## src/rtl/core_pkg.sv

```systemverilog
// core_pkg: constants and types shared by the fetch stage and its interface.
package core_pkg;
    localparam int XLEN = 32;
    localparam logic [31:0] NOP_INSTR = 32'h0000_0013;
    localparam logic [XLEN-1:0] DEFAULT_RESET_PC = '0;
    typedef enum logic [1:0] {IDLE, WAIT, KILL} fetch_state_t;
endpackage

```

## src/rtl/ifetch_stage_if.sv

```systemverilog
// ifetch_stage_if: instruction-memory request/response channel between fetch and memory.
interface ifetch_stage_if;
    import core_pkg::*;
    logic            req_valid;
    logic            req_ready;
    logic [XLEN-1:0] req_addr;
    logic            resp_valid;
    logic [31:0]     resp_data;
    modport master (output req_valid, req_addr, input req_ready, resp_valid, resp_data);
    modport slave  (input req_valid, req_addr, output req_ready, resp_valid, resp_data);
endinterface

```

## src/rtl/ifid_skid_buf.sv

```systemverilog
// ifid_skid_buf: one-entry holding buffer for a fetched instruction that decode cannot take yet.
module ifid_skid_buf
    import core_pkg::*;
(
    input  logic            clk,
    input  logic            rst_n,
    input  logic            load,
    input  logic            drain,
    input  logic            clear,
    input  logic [31:0]     instr_in,
    input  logic [XLEN-1:0] pc_in,
    output logic            valid,
    output logic [31:0]     instr,
    output logic [XLEN-1:0] pc
);
    logic            valid_q, valid_d;
    logic [31:0]     instr_q, instr_d;
    logic [XLEN-1:0] pc_q, pc_d;
    // A load in the same cycle as a drain refills the entry.
    always_comb begin
        valid_d = clear ? 1'b0 : load ? 1'b1 : drain ? 1'b0 : valid_q;
        instr_d = load ? instr_in : instr_q;
        pc_d    = load ? pc_in : pc_q;
    end
    always_ff @(posedge clk or negedge rst_n) begin
        if (!rst_n) begin
            valid_q <= 1'b0;
            instr_q <= '0;
            pc_q    <= '0;
        end else begin
            valid_q <= valid_d;
            instr_q <= instr_d;
            pc_q    <= pc_d;
        end
    end
    assign valid = valid_q;
    assign instr = instr_q;
    assign pc    = pc_q;
endmodule

```

## src/rtl/ifetch_stage.sv

```systemverilog
// ifetch_stage: PC/fetch FSM with a single outstanding imem request, skid buffer and IF/ID register.
module ifetch_stage
    import core_pkg::*;
#(
    parameter logic [XLEN-1:0] RESET_PC = DEFAULT_RESET_PC
) (
    input  logic                  clk,
    input  logic                  rst_n,
    input  logic                  StallF,
    input  logic                  StallD,
    input  logic                  FlushD,
    input  logic                  PcSrcE,
    input  logic [XLEN-1:0]       PCTargetE,
    ifetch_stage_if.master        imem,
    output logic [31:0]           InstrD,
    output logic [XLEN-1:0]       PCD,
    output logic [XLEN-1:0]       PCPlus4D,
    output logic                  ValidD,
    output logic [XLEN-1:0]       PCF
);
    fetch_state_t    state_q, state_d;
    logic [XLEN-1:0] pcf_q, pcf_d, req_pc_q, req_pc_d, pcd_q, pcd_d, pcp4_q, pcp4_d, buf_pc;
    logic [31:0]     instr_q, instr_d, buf_instr;
    logic            valid_q, valid_d, buf_valid;
    logic            resp_live, d_open, drain, to_d, buf_load, buf_free, fire;

    ifid_skid_buf u_buf (
        .clk(clk), .rst_n(rst_n), .load(buf_load), .drain(drain), .clear(PcSrcE),
        .instr_in(imem.resp_data), .pc_in(req_pc_q),
        .valid(buf_valid), .instr(buf_instr), .pc(buf_pc)
    );

    // Issue only when the buffer is guaranteed empty after this edge, so a response can never overflow it.
    always_comb begin
        resp_live      = state_q == WAIT && imem.resp_valid && !PcSrcE;
        d_open         = !FlushD && !StallD;
        drain          = d_open && buf_valid;
        to_d           = d_open && !buf_valid && resp_live;
        buf_load       = resp_live && !to_d;
        buf_free       = (!buf_valid || drain) && !buf_load;
        imem.req_valid = rst_n && !StallF && !PcSrcE && buf_free &&
                         (state_q == IDLE || (state_q == WAIT && imem.resp_valid));
        imem.req_addr  = {pcf_q[XLEN-1:2], 2'b00};
        fire           = imem.req_valid && imem.req_ready;
        pcf_d          = PcSrcE ? PCTargetE : fire ? pcf_q + 32'd4 : pcf_q;
        req_pc_d       = fire ? pcf_q : req_pc_q;
        state_d        = fire ? WAIT :
                         (state_q != IDLE && imem.resp_valid) ? IDLE :
                         (state_q == WAIT && PcSrcE) ? KILL : state_q;
    end

    always_comb begin
        instr_d = NOP_INSTR;
        pcd_d   = '0;
        pcp4_d  = '0;
        valid_d = 1'b0;
        if (!FlushD && StallD) begin
            instr_d = instr_q;
            pcd_d   = pcd_q;
            pcp4_d  = pcp4_q;
            valid_d = valid_q;
        end else if (drain) begin
            instr_d = buf_instr;
            pcd_d   = buf_pc;
            pcp4_d  = buf_pc + 32'd4;
            valid_d = 1'b1;
        end else if (to_d) begin
            instr_d = imem.resp_data;
            pcd_d   = req_pc_q;
            pcp4_d  = req_pc_q + 32'd4;
            valid_d = 1'b1;
        end
    end

    always_ff @(posedge clk or negedge rst_n) begin
        if (!rst_n) begin
            state_q  <= IDLE;
            pcf_q    <= RESET_PC;
            req_pc_q <= '0;
            instr_q  <= NOP_INSTR;
            pcd_q    <= '0;
            pcp4_q   <= '0;
            valid_q  <= 1'b0;
        end else begin
            state_q  <= state_d;
            pcf_q    <= pcf_d;
            req_pc_q <= req_pc_d;
            instr_q  <= instr_d;
            pcd_q    <= pcd_d;
            pcp4_q   <= pcp4_d;
            valid_q  <= valid_d;
        end
    end

    assign InstrD   = instr_q;
    assign PCD      = pcd_q;
    assign PCPlus4D = pcp4_q;
    assign ValidD   = valid_q;
    assign PCF      = pcf_q;

    resp_in_idle: assert property (@(posedge clk) disable iff (!rst_n)
        !(imem.resp_valid && state_q == IDLE));
endmodule
```

## src/flat_wrapper.sv

```systemverilog
// flat-port wrapper written by rule: the top's interface ports become plain ports
module ifetch_stage_flat import core_pkg::*;
#(
    parameter logic [XLEN-1:0] RESET_PC = DEFAULT_RESET_PC
)
  (clk, rst_n, StallF, StallD, FlushD, PcSrcE, PCTargetE, InstrD, PCD, PCPlus4D, ValidD, PCF, imem_req_valid, imem_req_addr, imem_req_ready, imem_resp_valid, imem_resp_data);
  ifetch_stage_if imem_i ();
  input  logic clk;
  input  logic rst_n;
  input  logic StallF;
  input  logic StallD;
  input  logic FlushD;
  input  logic PcSrcE;
  input  logic [XLEN-1:0] PCTargetE;
  output logic [31:0] InstrD;
  output logic [XLEN-1:0] PCD;
  output logic [XLEN-1:0] PCPlus4D;
  output logic ValidD;
  output logic [XLEN-1:0] PCF;
  output wire logic [$bits(imem_i.req_valid)-1:0] imem_req_valid;
  output wire logic [$bits(imem_i.req_addr)-1:0] imem_req_addr;
  input wire logic [$bits(imem_i.req_ready)-1:0] imem_req_ready;
  input wire logic [$bits(imem_i.resp_valid)-1:0] imem_resp_valid;
  input wire logic [$bits(imem_i.resp_data)-1:0] imem_resp_data;
  assign imem_req_valid = imem_i.req_valid;
  assign imem_req_addr = imem_i.req_addr;
  assign imem_i.req_ready = imem_req_ready;
  assign imem_i.resp_valid = imem_resp_valid;
  assign imem_i.resp_data = imem_resp_data;
  ifetch_stage #(.RESET_PC(RESET_PC)) u_core (.clk(clk), .rst_n(rst_n), .StallF(StallF), .StallD(StallD), .FlushD(FlushD), .PcSrcE(PcSrcE), .PCTargetE(PCTargetE), .imem(imem_i), .InstrD(InstrD), .PCD(PCD), .PCPlus4D(PCPlus4D), .ValidD(ValidD), .PCF(PCF));
endmodule
```

## config.mk

```make
export PLATFORM = asap7
export DESIGN_NAME = ifetch_stage_flat
export DESIGN_NICKNAME = d
export VERILOG_FILES = /design/src/rtl/core_pkg.sv /design/src/rtl/ifetch_stage_if.sv /design/src/rtl/ifid_skid_buf.sv /design/src/rtl/ifetch_stage.sv /design/src/flat_wrapper.sv
export SDC_FILE = /design/constraint.sdc
export NUM_CORES = 1
export LEC_CHECK = 0
export ABC_AREA = 1
export BUFFER_PORTS_ARGS = -buffer_cell BUFx4_ASAP7_75t_R
export CAP_MARGIN = 20
export CORE_ASPECT_RATIO = 1.75
export CORE_MARGIN = 1
export CORE_UTILIZATION = 50
export CORNER = WC
export DETAILED_ROUTE_END_ITERATION = 8
export PLACE_DENSITY = 0.82
export SETUP_SLACK_MARGIN = 2.0
export SYNTH_ARGS = -nofsm -noshare
export SYNTH_HDL_FRONTEND = slang
export SYNTH_SLANG_ARGS = --single-unit
```

## constraint.sdc

```tcl
# times in ps, capacitances in fF
create_clock -name clk -period 460 [get_ports clk]
set_input_delay 92 -clock clk [delete_from_list [all_inputs] [get_ports clk]]
set_output_delay 92 -clock clk [all_outputs]
set_load 10 [all_outputs]
```

==> out/summary.md, run 1 <==
The run finished, with violations left. The final reports fail on setup timing. For the reported leakage power, the log shows 2660 nW. Derived from the worst setup path, the maximum achievable clock frequency is 2.14 GHz. The most used flip-flop cell after synthesis is DFFASRHQNx1. Worst-skew pair later-pin latency: 115 ps. The worst setup path is launched from a register. The M3 global-route usage is 0.257, and the average cell area after synthesis is 0.128 sq um. The headroom to the max-slew limit came out at 0.198. For the via count of the first global-routing pass, the log shows 13,807. The clock passes through at most 3 buffers.

Synthesis instantiated 29 different standard cells from the library. Leaving out fill and tap cells, the most frequent cell in the layout is INVx1. The number of H-tree levels was 1. In the layout the commonest cells are 242 x INVx1, 230 x BUFx4, 227 x NOR2x1. For the I/O pin total, the log shows 234. The leading area contributor after synthesis is DFFASRHQNx1.

The via density per instance is 6.64, and the count of final max-slew check failures is 0. The number of antenna diodes in the final layout is 0. The share of synthesized registers carrying an async set or reset is 1.00. From left edge to right edge, the die measures 17.1 microns.

The critical path is of the register to primary output type. The logs give 0.427 for the proportion of synthesized chip area in sequential cells and 0.0254 for the M4 global-route usage. The layout cell share with drive strength beyond 1 is 0.245. The tools report the master cell of the clock root buffer as BUFx8. The maximum fanout along the worst path was 4; the number of nets at the end of the flow was 2,080.

The arrival time of the worst setup path was 376 ps; the post-route worst hold slack was 16.0 ps. The run gives 489 sq um as the full die area. The overall fraction of global-route tracks in use came out at 0.112. The congestion estimate from routability-driven global placement came to 0.596. Once detail routing completed, the nets flagged for antenna violations numbered 0. M2 track utilization from global routing: 0.234. STA puts the critical path data required time at 368 ps.

The half-perimeter wire length after detailed placement was 3640 microns. The total area inside the core boundary comes to 395 sq um. Setup repair after global routing could not meet its margin everywhere. Actual slew at the worst max-slew pin: 257 ps.

The number of warning messages in the yosys log came out at 1. Entering global routing, the biggest net connects 73 pins. For the initial core utilization, the log shows 0.508. The hold violation total from the final report came out at 0. The total number of placement rows is 97, and the shortest period the worst path allows is 468 ps. The design draws 1.18 mW. Across the routed clock network, the largest skew measured is 9.30 ps. The sum of routed wire segments on M2 was 1450 microns. The type of the most critical hold path was input pin to register. The tools report the M4 routed wirelength as 506 microns. Summing every instance area after synthesis gives 201 sq um.

After clock tree synthesis, the clock-pin slew on the worst setup and hold paths is 23 ps. For this design, the sink count on the clock tree is 226. The wire length of the first global-routing pass is 7110 microns, and the number of buffer cells added on primary ports is 231. The final clock period utilization by the worst path is 1.02.

Detailed routing inserted a total of 14,645 vias. TritonCTS built the clock tree. The detailed-router iteration count before antenna repair is 4. Number of setup violations in the final report: 1. Dividing the detail-routed wire length by the instance count gives 2.08 microns. After synthesis the netlist holds a flip-flop and latch count of 226. The worst path setup slack after routing was -8.09 ps; the number of design rule violations left after detail routing was 0. Global routing finished with a remaining overflow of 0.

The logs give 2460 microns for the M3 wirelength from detailed routing and 4590 microns for the overall routed net length. Dividing total power by cell area gives a power density of 4850 nW/um^2. The TritonCTS buffer count came out at 13. Ranked by total cell area, the synthesized netlist is headed by DFFASRHQNx1 43%, NOR2x1 9.9%, AO21x1 7.9%. Max-cap violations in this run came to 0.

The type of element capturing the critical path is a primary output. The detailed router finished its first iteration with 320 violations. After clock tree synthesis, the flow added hold-fix buffers numbering 0.

The maximum vdd drop is 3890 uV. In this run the vertical extent of the chip is 28.5 microns. Synthesis handed over a netlist of 1,569 instances. The top-area cell type share of the netlist area is 0.427, and the post-synthesis to final-layout area growth is 21.5%. Prior to clock tree synthesis, the placed netlist has a worst setup slack of 7.79 ps.

The layer flagged by global routing as most heavily used is M3.
-- power breakdown --
group          switching (mW)  internal (mW)  leakage (nW)
clock network           0.152          0.155          95.6
logic                   0.243          0.159          2100
registers              0.0644          0.406           468
-- worst paths after layout --
path                       depth (start not counted)  slack [ps]             endpoint                from
setup / recovery                                   5          -8       imem_req_valid   u_core.state_q[0]
hold / removal                                     2          16   u_core.u_buf.valid              PcSrcE
setup reg to reg                                   8          15  u_core.PCPlus4D[30]  u_core.u_buf.pc[3]
hold reg to reg                                    1          82     u_core.InstrD[4]    u_core.InstrD[4]
max in group asynchronous                          3         227     u_core.InstrD[4]               rst_n
min in group asynchronous                          2          18       u_core.PCF[20]               rst_n
-- layout make-up --
class                           instances  area (sq um)
Tap cell                              194          5.66
Multi-Input combinational cell        962          94.7
Inverter                              257          11.5
Sequential cell                       226          85.7
Tie cell                              228          9.97
Clock buffer                           17          4.29
Clock inverter                          3         0.277
Fill cell                            1979           151
Timing Repair Buffer                  320          31.8
-- registers in the layout (all words and copies together) (netlist names) --
register / count
u_core.InstrD: 32
u_core.PCF: 32
u_core.PCPlus4D: 32
u_core.req_pc_q: 32
u_core.u_buf.instr: 32
u_core.u_buf.pc: 32
u_core.PCD: 30
u_core.state_q: 2
u_core.ValidD: 1
u_core.u_buf.valid: 1
-- critical path, cell delays in order (launching register included) --
cell and delay (ps):
DFFASRHQNx1 99, INVx2 31, NAND3x1 23, OAI21x1 40, NOR2x2 29, BUFx6f 39
-- synth_stat cells (all sizes together), types with 5 or more instances --
master / count
OA21: 18
NAND3: 32
AND2: 87
NOR2: 231
AND3: 7
OAI21: 71
AND4: 5
OR3: 9
AO32: 56
INV: 257
DFFASRHQN: 226
XOR2: 19
BUF: 122
AOI21: 46
AO21: 182
NAND2: 182
-- kinds of logic after synthesis --
family,after synthesis,synth area share
AND/OR/NAND/NOR,561,0.260
flip-flops,226,0.427
XOR/XNOR,19,0.0152
buffers and inverters,379,0.102
AO/OA/AOI/OAI,382,0.196
other,2,0.000436
-- metrics by stage --
| step | util | instance area [sq um] | instances | setup TNS, ps |
|---|---|---|---|---|
| final | 0.618 | 244 | 2207 | -8.09 |
| after global routing | 0.618 | 244 | 2207 | -32.4 |
| after CTS | 0.615 | 243 | 2199 | -10.8 |
| after detailed placement | 0.602 | 238 | 2171 | 0 |
| after global placement | 0.602 | 238 | 2171 | 0 |
| after floorplan | - | 211 | 1795 | 0 |
-- routing by layer --
| metal | share of wire | vias to the layer above |
|---|---|---|
| M7 | 0 | - |
| M6 | 0 | 0 |
| M5 | 0.036 | 0 |
| M4 | 0.11 | 117 |
| M3 | 0.54 | 1038 |
| M2 | 0.32 | 7943 |
| M1 | - | 5547 |
-- what timing repair did --
action	CTS	global route
pin swaps	3	0
setup buffers	8	8
endpoints found under the setup margin	9	45
gates resized for setup	6	14
hold endpoints to repair	0	0
Note: power is estimated with default switching activity, not from simulation.
==> inputs of run 2 (changes only) <==
CORE_UTILIZATION = 35   (was 50)
CTS_CLUSTER_DIAMETER = 5   (was not set)
GPL_TIMING_DRIVEN = 0   (was not set)
PLACE_DENSITY = 0.64   (was 0.82)
==> run 2 against run 1 <==
The flow still finishes with violations (setup timing). Utilization is 14 points lower. Routed wire length is 23% higher. Combinational power rose by 15%. First-iteration DRC count is 33% lower. Non-clock buffer count up 202. Global-route usage shrank 1.5 points. Cell area increased by 12%. Sequential share of layout area is 3.7 points lower. Worst hold slack worse by 5.6 ps. Fmax shrank 6.7%. Critical path depth stayed put.
==> out/summary.md, run 2 (synthesis results as in run 1) <==
The total internal power was 0.976 mW. The tools report the core footprint as 570 sq um. On the final layout, the worst clock skew is 18.5 ps. Adding up every negative setup slack in the final design gives -751 ps.

At the placement stage, the worst setup path has a slack of -116 ps. Detailed-route wire length per cell: 2.27 microns. The I/O pin total is 234, and the number of H-tree levels is 1.

The logs give 0 for the number of design rule violations left after detail routing and 0 for the hold violation total from the final report. The via count of the first global-routing pass was 14,776; the clock transition at the registers of the reported paths was 19 ps. The number of maximum-capacitance violations is 0. After detailed routing, the total wire length is 5640 microns.

Compared with the post-synthesis result, the final layout area differs by 36.0%. The fraction of power spent switching nets was 0.368; the share of power burned in registers was 0.297. The total number of placement rows came out at 117. TritonCTS built the clock tree. For the fraction of power consumed by the clock network, the log shows 0.404. The number of design-rule violations left by the first detailed-router iteration was 215.

Using the TritonRoute via totals, the vias-per-cell ratio works out to 6.45. The run gives 95.9 sq um as the multi-input combinational cell area. The post-layout total power came out at 1.55 mW. For the number of nets with antenna violations after routing, the log shows 0. The total overflow left after global routing is 0. Entering global routing, the biggest net connects 76 pins. The logs give 0.225 for the headroom to the max-slew limit and 3150 microns for the M3 wirelength from detailed routing.

IR analysis of the VDD net gives a maximum drop of 3230 uV. The longest clock path from root to sink contains 3 buffers. Of all nets on the critical path, the largest fanout is 3.

The logic depth of the worst register-to-register path is 10. The logic gate share of total power is 0.299, and the final clock period utilization by the worst path is 1.09. Along the worst hold path, the cell count comes to 4. The maximum achievable frequency is 1.99 GHz, and the worst path setup slack after routing is -41.5 ps. The analysis attributes to cell leakage a power of 3130 nW. Master cell of the clock root buffer: BUFx8.

The actual slew at the worst max-slew pin is 248 ps. The clock drives 226 sinks. The areal power density over the cells was 5680 nW/um^2; the post-route worst hold slack was 10.4 ps. In the layout the commonest cells are 244 x BUFx2, 226 x DFFASRHQNx1, 226 x TIEHIx1. Before antenna repair, the detailed router went through 4 iterations. The run finished, with violations left. The number of antenna diodes in the final layout is 0. The run gives 0 as the count of final max-slew check failures. In this run the cell area measured after placement is 242 sq um. For the worst setup path, the data required time is 368 ps. The tools report the number of placed instances with taps included as 2,262. After layout, the minimum clock period comes to 501 ps. Type of element capturing the critical path: a primary output.

The detailed router put a total of 1860 microns of wire on M2. The floorplan step set the die width to 20.1 microns. For the total area of sequential cells, the log shows 85.7 sq um. Setup repair after global routing could not meet its margin everywhere.

Detailed placement finished with a half-perimeter wire length of 4350 microns. The routed design uses 472 microns of M4 wire. The worst setup path is launched from a register.

The number of buffer cells added on primary ports works out to 230. The final layout contains 2,299 nets. By startpoint and endpoint, the worst setup path is classified as register to primary output. The library cell used most frequently in the layout, excluding fill and tap cells, is BUFx2.

For the full die area, the log shows 677 sq um. The layout cell share with drive strength beyond 1 was 0.343. The wire length of the first global-routing pass is 8330 microns. The worst-skew pair later-pin latency is 146 ps, and the total number of vias is 16,030. The checks that failed: setup timing. The number of setup violations in the final report came out at 56.

The path class of the tightest hold or removal check is input pin to register. The routability-driven placement congestion ratio is 0.593. The logs give 0.352 for the initial core utilization and 409 ps for the arrival time of the worst setup path.

For this run, the number of standard cells in the final layout without fillers is 2,485. Counting the fill cells in the layout gives 2,914. The utilization after layout is 0.479, and the switching power is 0.571 mW. Overall fraction of global-route tracks in use: 0.0977. The finished cells cover 273 sq um.

For the TritonCTS buffer count, the log shows 30. The floorplan step set the die height to 33.7 microns.
-- run 2: changes by cell type in the layout (fill, tap and decap cells not counted), moves of 14 or more --
cell	delta
BUFx16f	+17
BUFx2	+183
INVx1	-23
INVx2	+18
BUFx4	-14
BUFx3	+20
-- run 2: final cells by class --
cell class | count | area share
buffer | 121 | 0.0373
clock buffer | 34 | 0.0356
clock inverter | 22 | 0.0164
inverter | 257 | 0.0436
multi-input combinational | 962 | 0.351
sequential | 226 | 0.314
tap | 234 | 0.0250
tie | 228 | 0.0365
timing repair buffer | 401 | 0.140
-- run 2: power by group through the flow --
stage	logic [mW]	clock network [mW]	registers (mW)
global route	0.483	0.652	0.464
global placement	0.408	0	0.471
floorplan	0.327	0	0.462
detailed placement	0.415	0	0.471
CTS	0.447	0.634	0.460
finish	0.463	0.626	0.461
-- run 2: worst max-delay path, stage by stage, from the launching register on --
cell         delay (ps)
DFFASRHQNx1         109
INVx2                28
AOI21x1              21
NAND3x1              34
NOR2x2               29
BUFx6f               40
-- run 2: per-layer routing --
layer	vias to the layer above	GRT usage	part of all wire
M4	127	0.0217	0.084
M6	0	0	0
M3	936	0.231	0.56
M1	6002	-	-
M5	0	0.0207	0.027
M7	-	0	0
M2	8965	0.196	0.33
-- run 2: what timing repair did --
action | CTS | global route
endpoints found under the hold margin | 80 | 2
setup endpoints to repair | 127 | 84
hold buffers | 47 | 1
pin swaps | 8 | 3
gates cloned | 0 | 2
gates resized for setup | 77 | 52
setup buffers | 63 | 55
-- run 2: worst paths after layout --
path                                        start                 end  slack [ps]
worst max-delay path            u_core.state_q[1]      imem_req_valid         -41
worst min-delay path                 PCTargetE[4]       u_core.PCF[4]          10
worst max register to register  u_core.state_q[1]      u_core.PCF[25]         -31
worst min register to register   u_core.InstrD[4]    u_core.InstrD[4]          86
max in group asynchronous                   rst_n    u_core.InstrD[4]         310
min in group asynchronous                   rst_n  u_core.req_pc_q[5]          30
==> inputs of run 3 (changes only) <==
ABC_AREA = not set   (was 1)
PLACE_DENSITY = 0.65   (was 0.64)
TNS_END_PERCENT = 5   (was not set)
==> run 3 against run 2 <==
The run still ends with setup timing unresolved. Synthesized cell count down 21%. Via count is 11% lower. Clock-buffer cell count shrank 5. Fmax down 2.8%. Non-clock buffer count decreased by 73. Clock skew shrank 1.8 ps. Register-to-register slack got worse by 25 ps. Routed wire length decreased by 10%. Total power down 4.1%. Critical path type is now register to register. Critical endpoint is now u_core.PCPlus4D[31]. Largest cell class is now registers. Largest power group unchanged.
==> out/summary.md, run 3 <==
The total number of placement rows came out at 109. The tools report the overall routed net length as 5050 microns. In this run the critical register-to-register path is captured at u_core.PCPlus4D[31]. The logs give 1 for the number of H-tree levels and 1 for the number of warning messages in the yosys log.

Setup violations remaining at the end of the flow were counted as 88. The type of element capturing the critical path is a register. In this run the count of I/O pins placed on the die edge is 234. The type of the most critical hold path is input pin to async pin.

The logic gate share of total power was 0.293; the total number of vias was 14,318. The startpoint identified for the worst register-to-register timing path is u_core.req_pc_q[4]. The M3 wirelength from detailed routing came out at 2680 microns. The tools report the category of the worst setup path launch point as a register. For the pin with the worst max-slew slack, the measured transition is 153 ps.

The logs give 70 for the largest net degree at the start of global routing and 3790 microns for the half-perimeter wire length after detailed placement. The average cell area after synthesis is 0.141 sq um. The final clock period utilization by the worst path is 1.12. The run gives 0 as the hold violation total from the final report. The critical path class was register to register. The post-synthesis instance area came out at 175 sq um.

Switching power: 0.512 mW. Yosys instantiated no cell more often than INVx1. Across all hold checks on the routed design, the worst slack comes to 2.96 ps. IR analysis of the VDD net gives a maximum drop of 3700 uV. The die is 18.9 microns wide. The number of maximum-capacitance violations came out at 0.

The leading area contributor after synthesis was DFFASRHQNx1. For this design the static power due to leakage is 2830 nW. At the later pin of the worst-skew pair, clock insertion delay measures 145 ps. The fraction of power spent switching nets came out at 0.344.

The cell that appears most often on the critical path is OR4x1. Dividing the detail-routed via count by the number of cells gives 6.91. Shortest period the worst path allows: 516 ps.

After detailed routing, the average wire length per cell comes to 2.44 microns. At the end of routability-driven placement, the weighted congestion stood at 0.543. Compared with the post-synthesis result, the final layout area differs by 37.8%.

The required time reported for the critical path endpoint is 560 ps, and the utilization after layout is 0.487. The top-area cell type share of the netlist area works out to 0.489. Walking the worst path, the cells encountered are OR5x1 > OR4x1 > OR4x1 > XOR2x2 > AO221x1 > OA21x2.

Clock tree synthesis selected as its root buffer the cell BUFx8. The tools report the number of nets with antenna violations after routing as 0. The tools report the multi-input combinational cell area as 71.3 sq um. The launching element of the worst setup path is u_core.req_pc_q[4]. TritonCTS built the clock tree. In the layout the commonest cells are 226 x DFFASRHQNx1, 226 x TIEHIx1, 202 x INVx1. The headroom to the max-slew limit is 0.522.

For this run, the leading register cell type out of synthesis is DFFASRHQNx1. The share of synthesized registers carrying an async set or reset was 1.00. The clock passes through at most 3 buffers. The core region is 496 sq um. The tools report the capture point of the critical path as u_core.PCPlus4D[31]. The detailed-router iteration count before antenna repair is 7.

The height of the die came out at 31.6 microns. The count of final max-slew check failures was 0. The slowest stage of the critical path belongs to the cell DFFASRHQNx1. TritonCTS created 26 clock buffers. The internal portion of the total power is 0.973 mW.

The logs give 0.373 for the fraction of power consumed by the clock network and 597 sq um for the full die area. OpenSTA, run right after detailed placement, puts the worst setup slack at -199 ps. Share of power burned in registers: 0.334. The via count of the first global-routing pass is 12,939, and the wire length of the first global-routing pass is 7440 microns. At the worst endpoint, the arrival time is 616 ps. CTS saw 226 sinks.

Synthesis produced 1,246 cells. Counting the fill cells in the layout gives 2,477. The tools report the number of design-rule violations left by the first detailed-router iteration as 429. After detailed routing, the wire length on M2 is 1760 microns. Total congestion overflow: 0. In this run the tool buffered the top-level ports with 231 buffer cells. The worst path setup slack after routing came out at -56.1 ps.

Setup repair after global routing could not meet its margin everywhere. The run gives 0.489 as the proportion of synthesized chip area in sequential cells. 0 antenna diodes ended up in the layout. The areal power density over the cells was 6160 nW/um^2. The layout cell share with drive strength beyond 1 was 0.379. The logs give 35 for the number of unique standard cell types used by synthesis and 483 microns for the M4 routed wirelength.

Of all nets on the critical path, the largest fanout is 4. For the number of design rule violations left after detail routing, the log shows 0. The tools report the initial core utilization as 0.353. For the total area of sequential cells, the log shows 85.7 sq um. The final reports fail on setup timing. The flow ran to the end, but the final reports show violations.

Ranked by total cell area, the synthesized netlist is headed by DFFASRHQNx1 49%, AO221x1 6.5%, INVx1 5.8%. In the synthesized netlist, the cells that appear most often are 232 x INVx1, 226 x DFFASRHQNx1, 113 x BUFx2. The overall fraction of global-route tracks in use is 0.0987, and the clock skew is 16.7 ps. After the last flow step, the layout net total stands at 1,907. The logs give -56 ps for the internal reg-to-reg setup slack and 1.94 GHz for the maximum achievable frequency. The clock transition at the registers of the reported paths is 21 ps. For the worst flop-to-flop path, the logic depth is 6. The maximum cell stage delay along the critical path was 97 ps; the synthesis-stage register bit count was 226.
## run 3: timing repair
action | 4_1_cts | 5_1_grt
hold buffers | 35 | 13
setup endpoints to repair | 200 | 215
pin swaps | 36 | 29
endpoints found under the hold margin | 83 | 13
cloned | 0 | 0
setup buffers | 33 | 22
## run 3: logic make-up after synthesis
| group | synth area share |
|---|---|
| other cells | 0.000499 |
| compound gates | 0.216 |
| buf+inv | 0.105 |
| simple gates | 0.157 |
| xor+xnor | 0.0321 |
| flops | 0.489 |
## run 3: layout make-up
type,instances,area share
flip-flops and latches,226,0.355
multi-input cells,672,0.296
repair buffers,337,0.144
plain buffers,112,0.0466
inverters,232,0.0442
tie cells,228,0.0413
clock buffers,29,0.0353
well taps,218,0.0263
clock inverters,17,0.0115
## run 3: through the flow
step                      setup TNS [ps]  cell area [sq um]  power [mW]  cells
after floorplan                    -1596                185       0.800   1472
after global placement            -44217                215       0.889   1921
after detailed placement          -17776                216       0.896   1924
after CTS                          -1813                236        1.48   2037
after global routing               -3268                241        1.53   2071
final                              -2283                241        1.49   2071
## run 3: worst min path at each step
stage                             start             endpoint
finish                            rst_n  u_core.PCPlus4D[28]
detailed placement  u_core.PCPlus4D[12]  u_core.PCPlus4D[12]
global route                      rst_n  u_core.u_buf.pc[29]
global placement    u_core.PCPlus4D[12]  u_core.PCPlus4D[12]
CTS                       PCTargetE[27]       u_core.PCF[27]
floorplan                         rst_n     u_core.InstrD[0]
## run 3: per-layer routing
metal	part of all wire	global-route usage
M7	0	0
M6	0.0014	0
M5	0.024	0.0193
M4	0.096	0.0288
M3	0.53	0.223
M2	0.35	0.206
## run 3: worst max-delay path: cells and delay by family (launching register included)
kind	cells	cell delay (ps)
AND/OR/NAND/NOR	3	252
flip-flops	1	97
AO/OA/AOI/OAI	2	71
XOR/XNOR	1	52
## run 3: power by group through the flow
stage,clock (mW),combinational (mW),sequential (mW)
after floorplan,0,0.303,0.497
after global placement,0,0.381,0.508
after detailed placement,0,0.387,0.509
after CTS,0.562,0.420,0.496
after global routing,0.578,0.452,0.500
final,0.555,0.435,0.497
